==> config.mk <==
export PLATFORM = ihp-sg13g2
export DESIGN_NAME = jtframe_sdram_arbn
export DESIGN_NICKNAME = d
export VERILOG_FILES = /design/src/rtl/jtframe_sdram_arbn.sv
export SDC_FILE = /design/constraint.sdc
export NUM_CORES = 1
export LEC_CHECK = 0
export BUFFER_PORTS_ARGS = -buffer_cell sg13g2_buf_2
export CAP_MARGIN = 20
export CELL_PAD_IN_SITES_DETAIL_PLACEMENT = 0
export CELL_PAD_IN_SITES_GLOBAL_PLACEMENT = 1
export CORE_MARGIN = 25
export CORE_UTILIZATION = 35
export CTS_CLUSTER_DIAMETER = 80
export DETAILED_ROUTE_END_ITERATION = 10
export PLACE_DENSITY_LB_ADDON = 0.05
export SYNTH_ARGS = -nofsm -noshare
export SYNTH_HDL_FRONTEND = slang
export SYNTH_SLANG_ARGS = --single-unit
==> constraint.sdc <==
create_clock -name clk -period 4.1 [get_ports clk]
set_input_delay 0.82 -clock clk [delete_from_list [all_inputs] [get_ports clk]]
set_output_delay 0.82 -clock clk [all_outputs]
set_load 0.05 [all_outputs]
==> src/rtl/jtframe_sdram_arbn.sv <==
// SDRAM request arbiter: picks one of SLOTS request channels, holds the grant
// for the whole transaction and issues the read/write strobe to the controller.
//
// Handshake: a slot signals a pending request on req[n]. The grant appears on
// slot_sel one cycle after it is evaluated and stays put until data_rdy. The
// strobe (sdram_rd/sdram_wr) stays high through the cycle where sdram_ack is
// seen and drops on the next edge. Address, data and mask only change at a
// new grant.
module jtframe_sdram_arbn #(
  parameter int SLOTS  = 5,
  parameter int SDRAMW = 22,
  parameter int RR     = 0,
  parameter logic [SLOTS-1:0] WREN = {{(SLOTS-2){1'b0}}, 2'b11}
) (
  input  logic                     clk,
  input  logic                     rst,
  input  logic [SLOTS-1:0]         req,
  input  logic [SLOTS-1:0]         req_rnw,
  input  logic [SLOTS*SDRAMW-1:0]  req_addr,
  input  logic [SLOTS*16-1:0]      req_din,
  input  logic [SLOTS*2-1:0]       req_wrmask,
  output logic [SLOTS-1:0]         slot_sel,
  input  logic                     sdram_ack,
  output logic                     sdram_rd,
  output logic                     sdram_wr,
  output logic [SDRAMW-1:0]        sdram_addr,
  output logic [15:0]              data_write,
  output logic [1:0]               sdram_wrmask,
  input  logic                     data_rdy,
  output logic                     busy
);

  localparam int IW = $clog2(SLOTS);
  localparam logic [IW-1:0] LAST_RST = IW'(SLOTS-1);

  logic [SLOTS-1:0] active;
  logic             eval;
  logic             win_found;
  logic             win_write;
  logic [IW-1:0]    win_idx;
  logic [IW-1:0]    cand_idx;
  logic [IW-1:0]    last_ptr;

  // The slot currently being served is never eligible, so a finishing slot
  // cannot immediately win again while it still holds req high.
  assign active    = req & ~slot_sel;
  assign busy      = |slot_sel;
  assign eval      = ~busy | data_rdy;
  assign win_write = ~req_rnw[win_idx] & WREN[win_idx];

  // Winner search: lowest index for fixed priority, or upward from the slot
  // after the last grant (wrapping) for round-robin.
  always_comb begin
    win_found = 1'b0;
    win_idx   = '0;
    cand_idx  = '0;
    for (int i = 0; i < SLOTS; i++) begin
      if (RR != 0) cand_idx = IW'((int'(last_ptr) + 1 + i) % SLOTS);
      else         cand_idx = IW'(i);
      if (!win_found && active[cand_idx]) begin
        win_found = 1'b1;
        win_idx   = cand_idx;
      end
    end
  end

  // Grant, command register and strobe handshake. A new grant takes
  // precedence over a coincident ack so back-to-back commands keep the strobe.
  always_ff @(posedge clk) begin
    if (rst) begin
      slot_sel     <= '0;
      sdram_rd     <= 1'b0;
      sdram_wr     <= 1'b0;
      sdram_addr   <= '0;
      data_write   <= '0;
      sdram_wrmask <= 2'b11;
      last_ptr     <= LAST_RST;
    end else if (eval && win_found) begin
      slot_sel   <= {{(SLOTS-1){1'b0}}, 1'b1} << win_idx;
      last_ptr   <= win_idx;
      sdram_addr <= req_addr[int'(win_idx)*SDRAMW +: SDRAMW];
      if (win_write) begin
        sdram_wr     <= 1'b1;
        sdram_rd     <= 1'b0;
        data_write   <= req_din[int'(win_idx)*16 +: 16];
        sdram_wrmask <= req_wrmask[int'(win_idx)*2 +: 2];
      end else begin
        sdram_rd     <= 1'b1;
        sdram_wr     <= 1'b0;
        sdram_wrmask <= 2'b11;
      end
    end else if (data_rdy && busy) begin
      slot_sel <= '0;
      sdram_rd <= 1'b0;
      sdram_wr <= 1'b0;
    end else if (sdram_ack) begin
      sdram_rd <= 1'b0;
      sdram_wr <= 1'b0;
    end
  end

endmodule

# After elaboration in Yosys (flattened, before gate mapping)
# Memories as Yosys holds them, arrays and structs flattened.
# Cells that the tools add are included.
# totals
regBits,47
inputBits,214
mem_count,1
romBits,8
elab_cells,54
out_inout_bits,48
# classes
muxes,21
mul,1
bitwise_logic,6
reduce_logical,14
shifts,4
magnitude_cmp,1
# mem_list
name,depth,width,rd,rd_ports_with_merged_regs,wr,line,source
(no name shown),8,1,1,0,0,49,assign win_write = ~req_rnw[win_idx] & WREN[win_idx];
# op_table
operator,count
$shiftx 110x9->22,1
$shiftx 80x8->16,1
$mux 1,14
$mux 5,2
$shiftx 10x5->2,1
$mux 3,3
$mul 3x4->7 const B,1
$logic_and 1x1->1,6
$and 5x5->5,1
$not 5->5,1
$reduce_or 5->1,1
$shl 1x3->5 const A,1
$logic_not 1->1,4
$lt 3x4->1 const B,1
$bmux 1 s3,1
$reduce_bool 3->1,1
$mux 2,1
$not 1->1,2
$reduce_and 2->1,1
$reduce_bool 2->1,1
$and 1x1->1,1
$or 1x1->1,1

# Logic depth before layout (Yosys ltp)
# Gate-level depths: netlist (run 1).
# logic_depth
depth_word,21
depth_mapped,10
depth_no_buf,6

# Worst setup path after synthesis (run 1)
# OpenSTA, ideal clock, no wires.
# synth_path
path_type,input port to flip-flop
from,input port req[0]
to,register data_write[0]
required_ns,3.972
arrival_time_ns,1.768
path_stages,10
setup_ns,0.128
n_path_buf,4
setup_slack_ns,2.203
cell_sequence,nor2b_2 a221oi_1 buf_2 or2_1 buf_2 a221oi_1 nand3b_1 buf_4 buf_4 o21ai_1
# synth_between
elab_chain_len,19
word_cells_on_any_way,27
cone_classes,shift: 1; mux: 12; bitwise: 3; reduce/logical: 10; memory: 1
# synth_lines
element,line,source
from (decl),17,"input logic [SLOTS-1:0] req,"
$and 5x5->5 (*),46,assign active = req & ~slot_sel;
$mux 1 (*),60,if (!win_found && active[cand_idx]) begin
"parallel branches: the longest is 17 deep, another holds $mux 3",-,
to (signal assigned),85,data_write <= req_din[int'(win_idx)*16 +: 16];
to (decl),27,"output logic [15:0] data_write,"
# Mark *: on every way between the ends. The select of a mux whose other input is x is not followed.
# A chain may end at the register's enable or synchronous reset.

# Final worst setup path (run 1)
# layout_path
from,input port req[3]
to,register data_write[1]
# layout_between
elab_chain_len,11
word_cells_on_any_way,17
cone_classes,shift: 1; mux: 7; bitwise: 3; reduce/logical: 5; memory: 1
# layout_lines
element,line
$and 5x5->5 (*),46
$logic_and 1x1->1 (*),60
"parallel branches: the longest is 9 deep, another holds $shiftx 80x8->16",-
# Marked as above.

==> impl_summary.log, run 1 <==
[metrics] via/cell ratio: 5.304
[metrics] switching fraction of total power: 0.3050
[metrics] GR Util All Layers: 0.08608
[metrics] static leakage: 619.5 nW
[metrics] detailed-route wire length per cell: 29.16 um
[metrics] top-level I/O count: 262
[metrics] cell at the root of the clock tree: buf_4
[metrics] TritonCTS clock tree: built
[metrics] Crit path required time: 4.19 ns
[metrics] global-route congestion overflow total: 0
[metrics] net switching power: 0.0004236 W
[metrics] final critical-path share of the clock period: 0.6120
[metrics] Detailed Place HPWL: 20.59 mm
[metrics] number of vias in the routed layout: 4296
[metrics] WP buf/inv: 3
[metrics] floorplan die area: 0.03548 mm^2
[metrics] simple-gate area share of the yosys netlist: 0.1516
[metrics] maximum clock skew at final layout: 0.005868 ns
[metrics] DRC violations left: 0
[metrics] IO buf count: 252
[metrics] Metal3 layer wire length in the routed design: 10.62 mm
[metrics] count of synthesis-stage warnings from yosys: 1
[metrics] setup repair after global routing missed its margin: no
[metrics] type of the worst min-delay path: reg -> reg
[metrics] Worst slew margin: 0.8131
[metrics] initial antenna violation count: 0
[metrics] number of maximum-capacitance constraint violations: 0
[metrics] number of H-tree levels: 3
[metrics] f_max: 398.5 MHz
[metrics] weighted congestion reported at the end of routability-driven placement: 0.5914
[metrics] pin count of the biggest net entering global routing: 9
[metrics] setup bufs post-CTS: 0
[metrics] cell area after synthesis: 0.006701 mm^2
[metrics] Post-Route Setup TNS: 0 ns
[metrics] first-pass GRT wire length: 34.01 mm
[metrics] First DRT Iteration DRCs: 270
[metrics] most common cell after layout, fill and taps aside: buf_2
[metrics] effective utilization at floorplan: 0.3574
[metrics] multiplexer share of the synthesized area: 0.06499
[metrics] die span in x: 188.4 um
[metrics] post-cts gate resize count: 0
[metrics] TAP cells: 0
[metrics] arrival time reported for the critical path endpoint: 2.60 ns
[metrics] critical-path cell list: buf_2 > nor2b_1 > nand4_1 > nor2b_1 > a221oi_1 > nand3b_1 > buf_1 > buf_1 > o21ai_1
[metrics] number of hold violations in the final report: 0
[metrics] part of the power in combinational logic: 0.351
[metrics] register-to-register setup slack: 1.98 ns
[metrics] complex-gate fraction of the synthesized area: 0.2905
[metrics] fraction of power consumed by the clock network: 0.134
[metrics] endpoints failing setup: 0
[metrics] design internal power: 0.0009646 W
[metrics] clock transition at the registers of the reported paths: 0.04 ns
[metrics] startpoint kind of the worst setup timing path: primary input
[metrics] layout net count: 1025
[metrics] number of buffers created by CTS: 9
[metrics] via count of the first global-routing pass: 4619
[metrics] mean instance size in the synthesized netlist: 13.56 um^2
[metrics] power density normalized to cell area: 148.0 mW/mm^2
[metrics] number of buffers inserted by hold repair at cts: 0
[metrics] dominant combinational cell family by area after synthesis: compound AO/OA/AOI/OAI gates
[metrics] post-synthesis register bit count: 47
[metrics] number of distinct library cells after synthesis: 25
[metrics] Max Fanout on Critical Path: 8
[metrics] Metal2 wire length: 12.82 mm
[metrics] stage delay of the slowest cell on the critical path: 0.42 ns
[metrics] die height: 188.4 um
[metrics] Peak supply drop: 1.980 mV
[metrics] clock insertion delay at the later pin of the skew report: 0.24 ns
[metrics] final period demand of the worst path: 2.509 ns
[metrics] xor and xnor fraction of the mapped netlist area: 0
[metrics] total number of clock tree sinks: 47
[metrics] antenna viol nets, final: 0
[metrics] number of max-fanout violations in the final report: 0
[metrics] Antenna diodes: 0
[metrics] layout cell share with drive strength beyond 1: 0.3259
[metrics] status: complete, no violations
[metrics] sequential fraction of the synthesis area: 0.3436
[metrics] cell count after placement: 800
[metrics] family of cells with the greatest summed delay on the critical path: simple AND/OR/NAND/NOR gates
[metrics] kind of end point of the critical path: register
[metrics] Sequential Power Share: 0.515
[metrics] max-slew violation count: 0
[metrics] Detail Route Metal4 WL: 178 um
[metrics] most frequent cells in the layout: buf_2, inv_1, a221oi_1
[metrics] Clock Path Buffers: 2
[metrics] Core Footprint: 0.01875 mm^2
[metrics] Layout area overhead: 40.08%
[metrics] Final Routed Wirelength: 23.62 mm
[metrics] critical path start-end classification: in -> reg
[metrics] synthesized netlist cell count: 494
[metrics] DRT Pass-1 Iters: 4
[metrics] CP max stage cell: a221oi_1
[metrics] top layer reached by signal wires: Metal4
[metrics] non-filler instance count after layout: 810
[metrics] standard-cell rows: 36
[metrics] slew at the pin closest to its max-slew limit: 0.4687 ns
==> flip-flops by register name (all words and copies together) (netlist names) <==
| signal | cells |
|---|---|
| data_write | 16 |
| sdram_wrmask | 2 |
| sdram_addr | 22 |
| sdram_wr | 1 |
| sdram_rd | 1 |
| slot_sel | 5 |
==> stage by stage <==
stage / power, W / hold WS (ns) / instance area, um^2 / util / setup WS [ns]
finish: 0.001389 / 0.3048 / 9386 / 0.5007 / 1.591
global route: 0.001465 / 0.3247 / 9386 / 0.5007 / 1.406
CTS: 0.001404 / 0.3101 / 9386 / 0.5007 / 1.622
detailed placement: 0.001215 / 0.2961 / 9250 / 0.4934 / 1.362
global placement: 0.001210 / 0.2902 / 9250 / 0.4934 / 1.416
floorplan: 0.001045 / 0.4255 / 7034 / - / 2.203
==> worst min-delay path, stage by stage (launching register included) <==
cell	delay (ns)
dfrbpq_1	0.18
inv_1	0.03
a221oi_1	0.06
==> logic make-up after synthesis <==
kind of cell           Yosys count
AO/OA/AOI/OAI                  160
buffers and inverters          143
flip-flops                      47
multiplexers                    24
other                            1
AND/OR/NAND/NOR                119
==> power groups by stage <==
| stage | Clock, W | Sequential, W | Combinational (W) |
|---|---|---|---|
| global route | 0.000213 | 0.000718 | 0.000534 |
| CTS | 0.000196 | 0.000715 | 0.000493 |
| global placement | 0 | 0.000722 | 0.000489 |
| detailed placement | 0 | 0.000723 | 0.000492 |
| floorplan | 0 | 0.000820 | 0.000225 |
| finish | 0.000187 | 0.000715 | 0.000487 |
==> routing by layer <==
metal,up-vias,global-route usage
Metal3,50,0.1394
Metal4,0,0
Metal2,1910,0.2126
Metal1,2336,-
Metal5,-,0
==> synth_stat cells <==
library cell | instances | area (um^2)
nand4_1 | 2 | 21.77
dfrbpq_1 | 47 | 2302
nand3_1 | 3 | 27.22
o21ai_1 | 36 | 326.6
or2_1 | 3 | 27.22
tiehi | 1 | 7.258
a21oi_1 | 26 | 235.9
a221oi_1 | 78 | 1132
nand2_1 | 42 | 304.8
nand2b_1 | 47 | 426.4
a21o_1 | 19 | 241.3
nor2_1 | 6 | 43.55
a22oi_1 | 1 | 10.85
buf_4 | 10 | 145.2
buf_1 | 20 | 145.2
and2_1 | 1 | 9.072
inv_1 | 97 | 528.0
nor4_1 | 2 | 21.77
nand2b_2 | 1 | 14.52
mux2_1 | 24 | 435.5
nand3b_1 | 2 | 25.40
nor2b_1 | 9 | 81.65
buf_8 | 2 | 47.17
buf_2 | 14 | 127.0
nor2b_2 | 1 | 12.70
==> final cells by class <==
type,count,area (um^2)
Clock buffer,9,130.6
Clock inverter,1,5.443
Fill cell,1206,9360
Inverter,97,528.0
Multi-Input combinational cell,303,3398
Sequential cell,47,2302
Tie cell,47,341.1
Timing Repair Buffer,306,2680
==> worst paths after layout <==
kind / endpoint / startpoint / cells after the start
worst min-delay path: sdram_addr[13] / sdram_addr[13] / 2
worst min register to register: sdram_addr[13] / sdram_addr[13] / 2
worst max-delay path: data_write[1] / req[3] / 9
worst max register to register: data_write[1] / slot_sel[2] / 8
(Power assumes the default switching activity.)
==> run 2: changes to the inputs <==
CORE_UTILIZATION = 33   (was 35)
clock period = 2.62 ns   (was 4.1 ns; I/O delays follow)
==> impl_summary.log, run 2 (same netlist as run 1, synthesis figures left out) <==
[metrics] status: complete, no violations (unchanged)
[metrics] weighted congestion reported at the end of routability-driven placement: 0.6114 (was 0.5914)
[metrics] switching fraction of total power: 0.2940 (was 0.3050)
[metrics] cell at the root of the clock tree: buf_8 (was buf_4)
[metrics] Detailed Place HPWL: 20.94 mm (was 20.59 mm)
[metrics] arrival time reported for the critical path endpoint: 1.95 ns (was 2.60 ns)
[metrics] via/cell ratio: 5.275 (was 5.304)
[metrics] type of the worst min-delay path: reg -> reg (unchanged)
[metrics] setup repair after global routing missed its margin: no (unchanged)
[metrics] register-to-register setup slack: 0.86 ns (was 1.98 ns)
[metrics] power density normalized to cell area: 244.6 mW/mm^2 (was 148.0 mW/mm^2)
[metrics] top-level I/O count: 262 (unchanged)
[metrics] design internal power: 0.001643 W (was 0.0009646 W)
[metrics] Clock Path Buffers: 2 (unchanged)
[metrics] DRT Pass-1 Iters: 4 (unchanged)
[metrics] max-slew violation count: 0 (unchanged)
[metrics] Most common cell on crit path: buf_1
[metrics] number of vias in the routed layout: 4310 (was 4296)
[metrics] clock transition at the registers of the reported paths: 0.03 ns (was 0.04 ns)
[metrics] number of maximum-capacitance constraint violations: 0 (unchanged)
[metrics] f_max: 521.6 MHz
[metrics] floorplan die area: 0.03705 mm^2 (was 0.03548 mm^2)
[metrics] Max Fanout on Critical Path: 8 (unchanged)
[metrics] GR Util All Layers: 0.08470 (was 0.08608)
[metrics] Sequential Power Share: 0.482 (was 0.515)
[metrics] TAP cells: 0 (unchanged)
[metrics] detailed-route wire length per cell: 29.34 um (was 29.16 um)
[metrics] effective utilization at floorplan: 0.3383 (was 0.3574)
[metrics] setup bufs post-CTS: 0 (unchanged)
[metrics] CP max stage cell: nand4_1 (was a221oi_1)
[metrics] part of the power in combinational logic: 0.330 (was 0.351)
[metrics] final period demand of the worst path: 1.917 ns
[metrics] via count of the first global-routing pass: 4695 (was 4619)
[metrics] Layout area overhead: 42.08% (was 40.08%)
[metrics] die height: 192.5 um (was 188.4 um)
[metrics] largest register by flop count: sdram_addr (unchanged)
[metrics] R2R cell count: 9 (was 8)
[metrics] number of buffers inserted by hold repair at cts: 0 (unchanged)
[metrics] initial antenna violation count: 0 (unchanged)
[metrics] number of hold violations in the final report: 0 (unchanged)
[metrics] registers with the highest flip-flop counts: sdram_addr: 22 flops, data_write: 16 flops, slot_sel: 5 flops (unchanged)
[metrics] cell count of the worst hold path: 2 (unchanged)
[metrics] fraction of power consumed by the clock network: 0.187 (was 0.134)
[metrics] WP buf/inv: 4 (was 3)
[metrics] kind of end point of the critical path: register (unchanged)
[metrics] family of cells with the greatest summed delay on the critical path: buffers and inverters (was simple AND/OR/NAND/NOR gates)
[metrics] clock insertion delay at the later pin of the skew report: 0.18 ns (was 0.24 ns)
[metrics] layout net count: 1032 (was 1025)
[metrics] slew at the pin closest to its max-slew limit: 0.3032 ns (was 0.4687 ns)
[metrics] First DRT Iteration DRCs: 264 (was 270)
[metrics] layout cell share with drive strength beyond 1: 0.3244 (was 0.3259)
[metrics] stages on the worst setup path: 10 (was 9)
[metrics] static leakage: 677.8 nW (was 619.5 nW)
[metrics] critical path start-end classification: in -> reg (unchanged)
[metrics] endpoints failing setup: 0 (unchanged)
[metrics] total number of clock tree sinks: 47 (unchanged)
[metrics] post-cts gate resize count: 0 (unchanged)
[metrics] post-place setup slack: 0.4781 ns (was 1.362 ns)
[metrics] maximum clock skew at final layout: 0.002863 ns (was 0.005868 ns)
[metrics] number of H-tree levels: 3 (unchanged)
[metrics] worst-case setup margin in the final layout: 0.7029 ns (was 1.591 ns)
[metrics] first-pass GRT wire length: 34.41 mm (was 34.01 mm)
[metrics] die span in x: 192.5 um (was 188.4 um)
[metrics] global-route congestion overflow total: 0 (unchanged)
[metrics] Crit path required time: 2.65 ns (was 4.19 ns)
[metrics] pin count of the biggest net entering global routing: 9 (unchanged)
[metrics] number of max-fanout violations in the final report: 0 (unchanged)
[metrics] antenna viol nets, final: 0 (unchanged)
[metrics] critical-path cell list: buf_2 > nor2b_1 > nand4_1 > nor2b_1 > buf_1 > buf_1 > buf_1 > a221oi_1 > a221oi_1 > o21ai_1 (was buf_2 > nor2b_1 > nand4_1 > nor2b_1 > a221oi_1 > nand3b_1 > buf_1 > buf_1 > o21ai_1)
[metrics] Final Routed Wirelength: 23.97 mm (was 23.62 mm)
[metrics] number of buffers created by CTS: 9 (unchanged)
[metrics] Worst slew margin: 0.8791 (was 0.8131)
[metrics] Peak supply drop: 4.031 mV (was 1.980 mV)
[metrics] stage delay of the slowest cell on the critical path: 0.21 ns (was 0.42 ns)
[metrics] TritonCTS clock tree: built (unchanged)
[metrics] standard-cell rows: 37 (was 36)
[metrics] net switching power: 0.0006845 W (was 0.0004236 W)
[metrics] Antenna diodes: 0 (unchanged)
[metrics] startpoint kind of the worst setup timing path: primary input (unchanged)
[metrics] Largest register FFs: 22 (unchanged)
[metrics] IO buf count: 252 (unchanged)
[metrics] most frequent cells in the layout: buf_2, inv_1, a221oi_1 (unchanged)
[metrics] final critical-path share of the clock period: 0.7317
[metrics] Core Footprint: 0.01980 mm^2 (was 0.01875 mm^2)
[metrics] most common cell after layout, fill and taps aside: buf_2 (unchanged)
[metrics] DRC violations left: 0 (unchanged)
[metrics] Post-Route Setup TNS: 0 ns (unchanged)
[run 2: cell count changes in the layout (fill, tap and decap cells not counted)]
cell   previous run  this run
buf_2           253       254
buf_4             9         0
buf_8             0         9
buf_1            53        59
[run 2: power groups by stage]
| stage | Sequential [W] | Clock (W) | Combinational, W |
|---|---|---|---|
| 2_1_floorplan | 0.00128 | 0 | 0.000352 |
| 3_3_place_gp | 0.00113 | 0 | 0.000771 |
| 3_5_place_dp | 0.00113 | 0 | 0.000776 |
| 4_1_cts | 0.00112 | 0.000452 | 0.000778 |
| 5_1_grt | 0.00113 | 0.000481 | 0.000842 |
| 6_report | 0.00112 | 0.000436 | 0.000769 |
[run 2: worst paths after layout]
kind / from / endpoint
setup / recovery: req[3] / data_write[11]
hold / removal: sdram_addr[0] / sdram_addr[0]
setup reg to reg: slot_sel[2] / data_write[11]
hold reg to reg: sdram_addr[0] / sdram_addr[0]
[run 2: routing by layer]
metal	global-route usage	vias to the layer above	wire, um	share of wire
Metal1	-	2353	-	-
Metal2	0.2063	1909	12710	0.53
Metal3	0.1397	44	11040	0.46
Metal4	0	4	210	0.0088
Metal5	0	-	5	0.00021
[run 2: worst min-delay path: cells and delay by family, from the launching register on]
family,cells,cell delay (ns)
flip-flops,1,0.17
buffers and inverters,1,0.03
AO/OA/AOI/OAI,1,0.06
[run 2: per-stage QoR]
step | cells | hold WS [ns] | area (um^2) | power (W) | util
2_1_floorplan | 540 | 0.4255 | 7034 | 0.001634 | -
3_3_place_gp | 807 | 0.2922 | 9302 | 0.001900 | 0.4697
3_5_place_dp | 807 | 0.2913 | 9302 | 0.001908 | 0.4697
4_1_cts | 817 | 0.3011 | 9520 | 0.002354 | 0.4807
5_1_grt | 817 | 0.3189 | 9520 | 0.002454 | 0.4807
6_report | 817 | 0.2995 | 9520 | 0.002329 | 0.4807
[run 2: area by class of cell]
class | instances | area [um^2]
multi-input combinational | 303 | 3398
tie | 47 | 341.1
timing repair buffer | 313 | 2732
clock inverter | 1 | 5.443
inverter | 97 | 528.0
sequential | 47 | 2302
fill | 1302 | 10280
clock buffer | 9 | 212.3
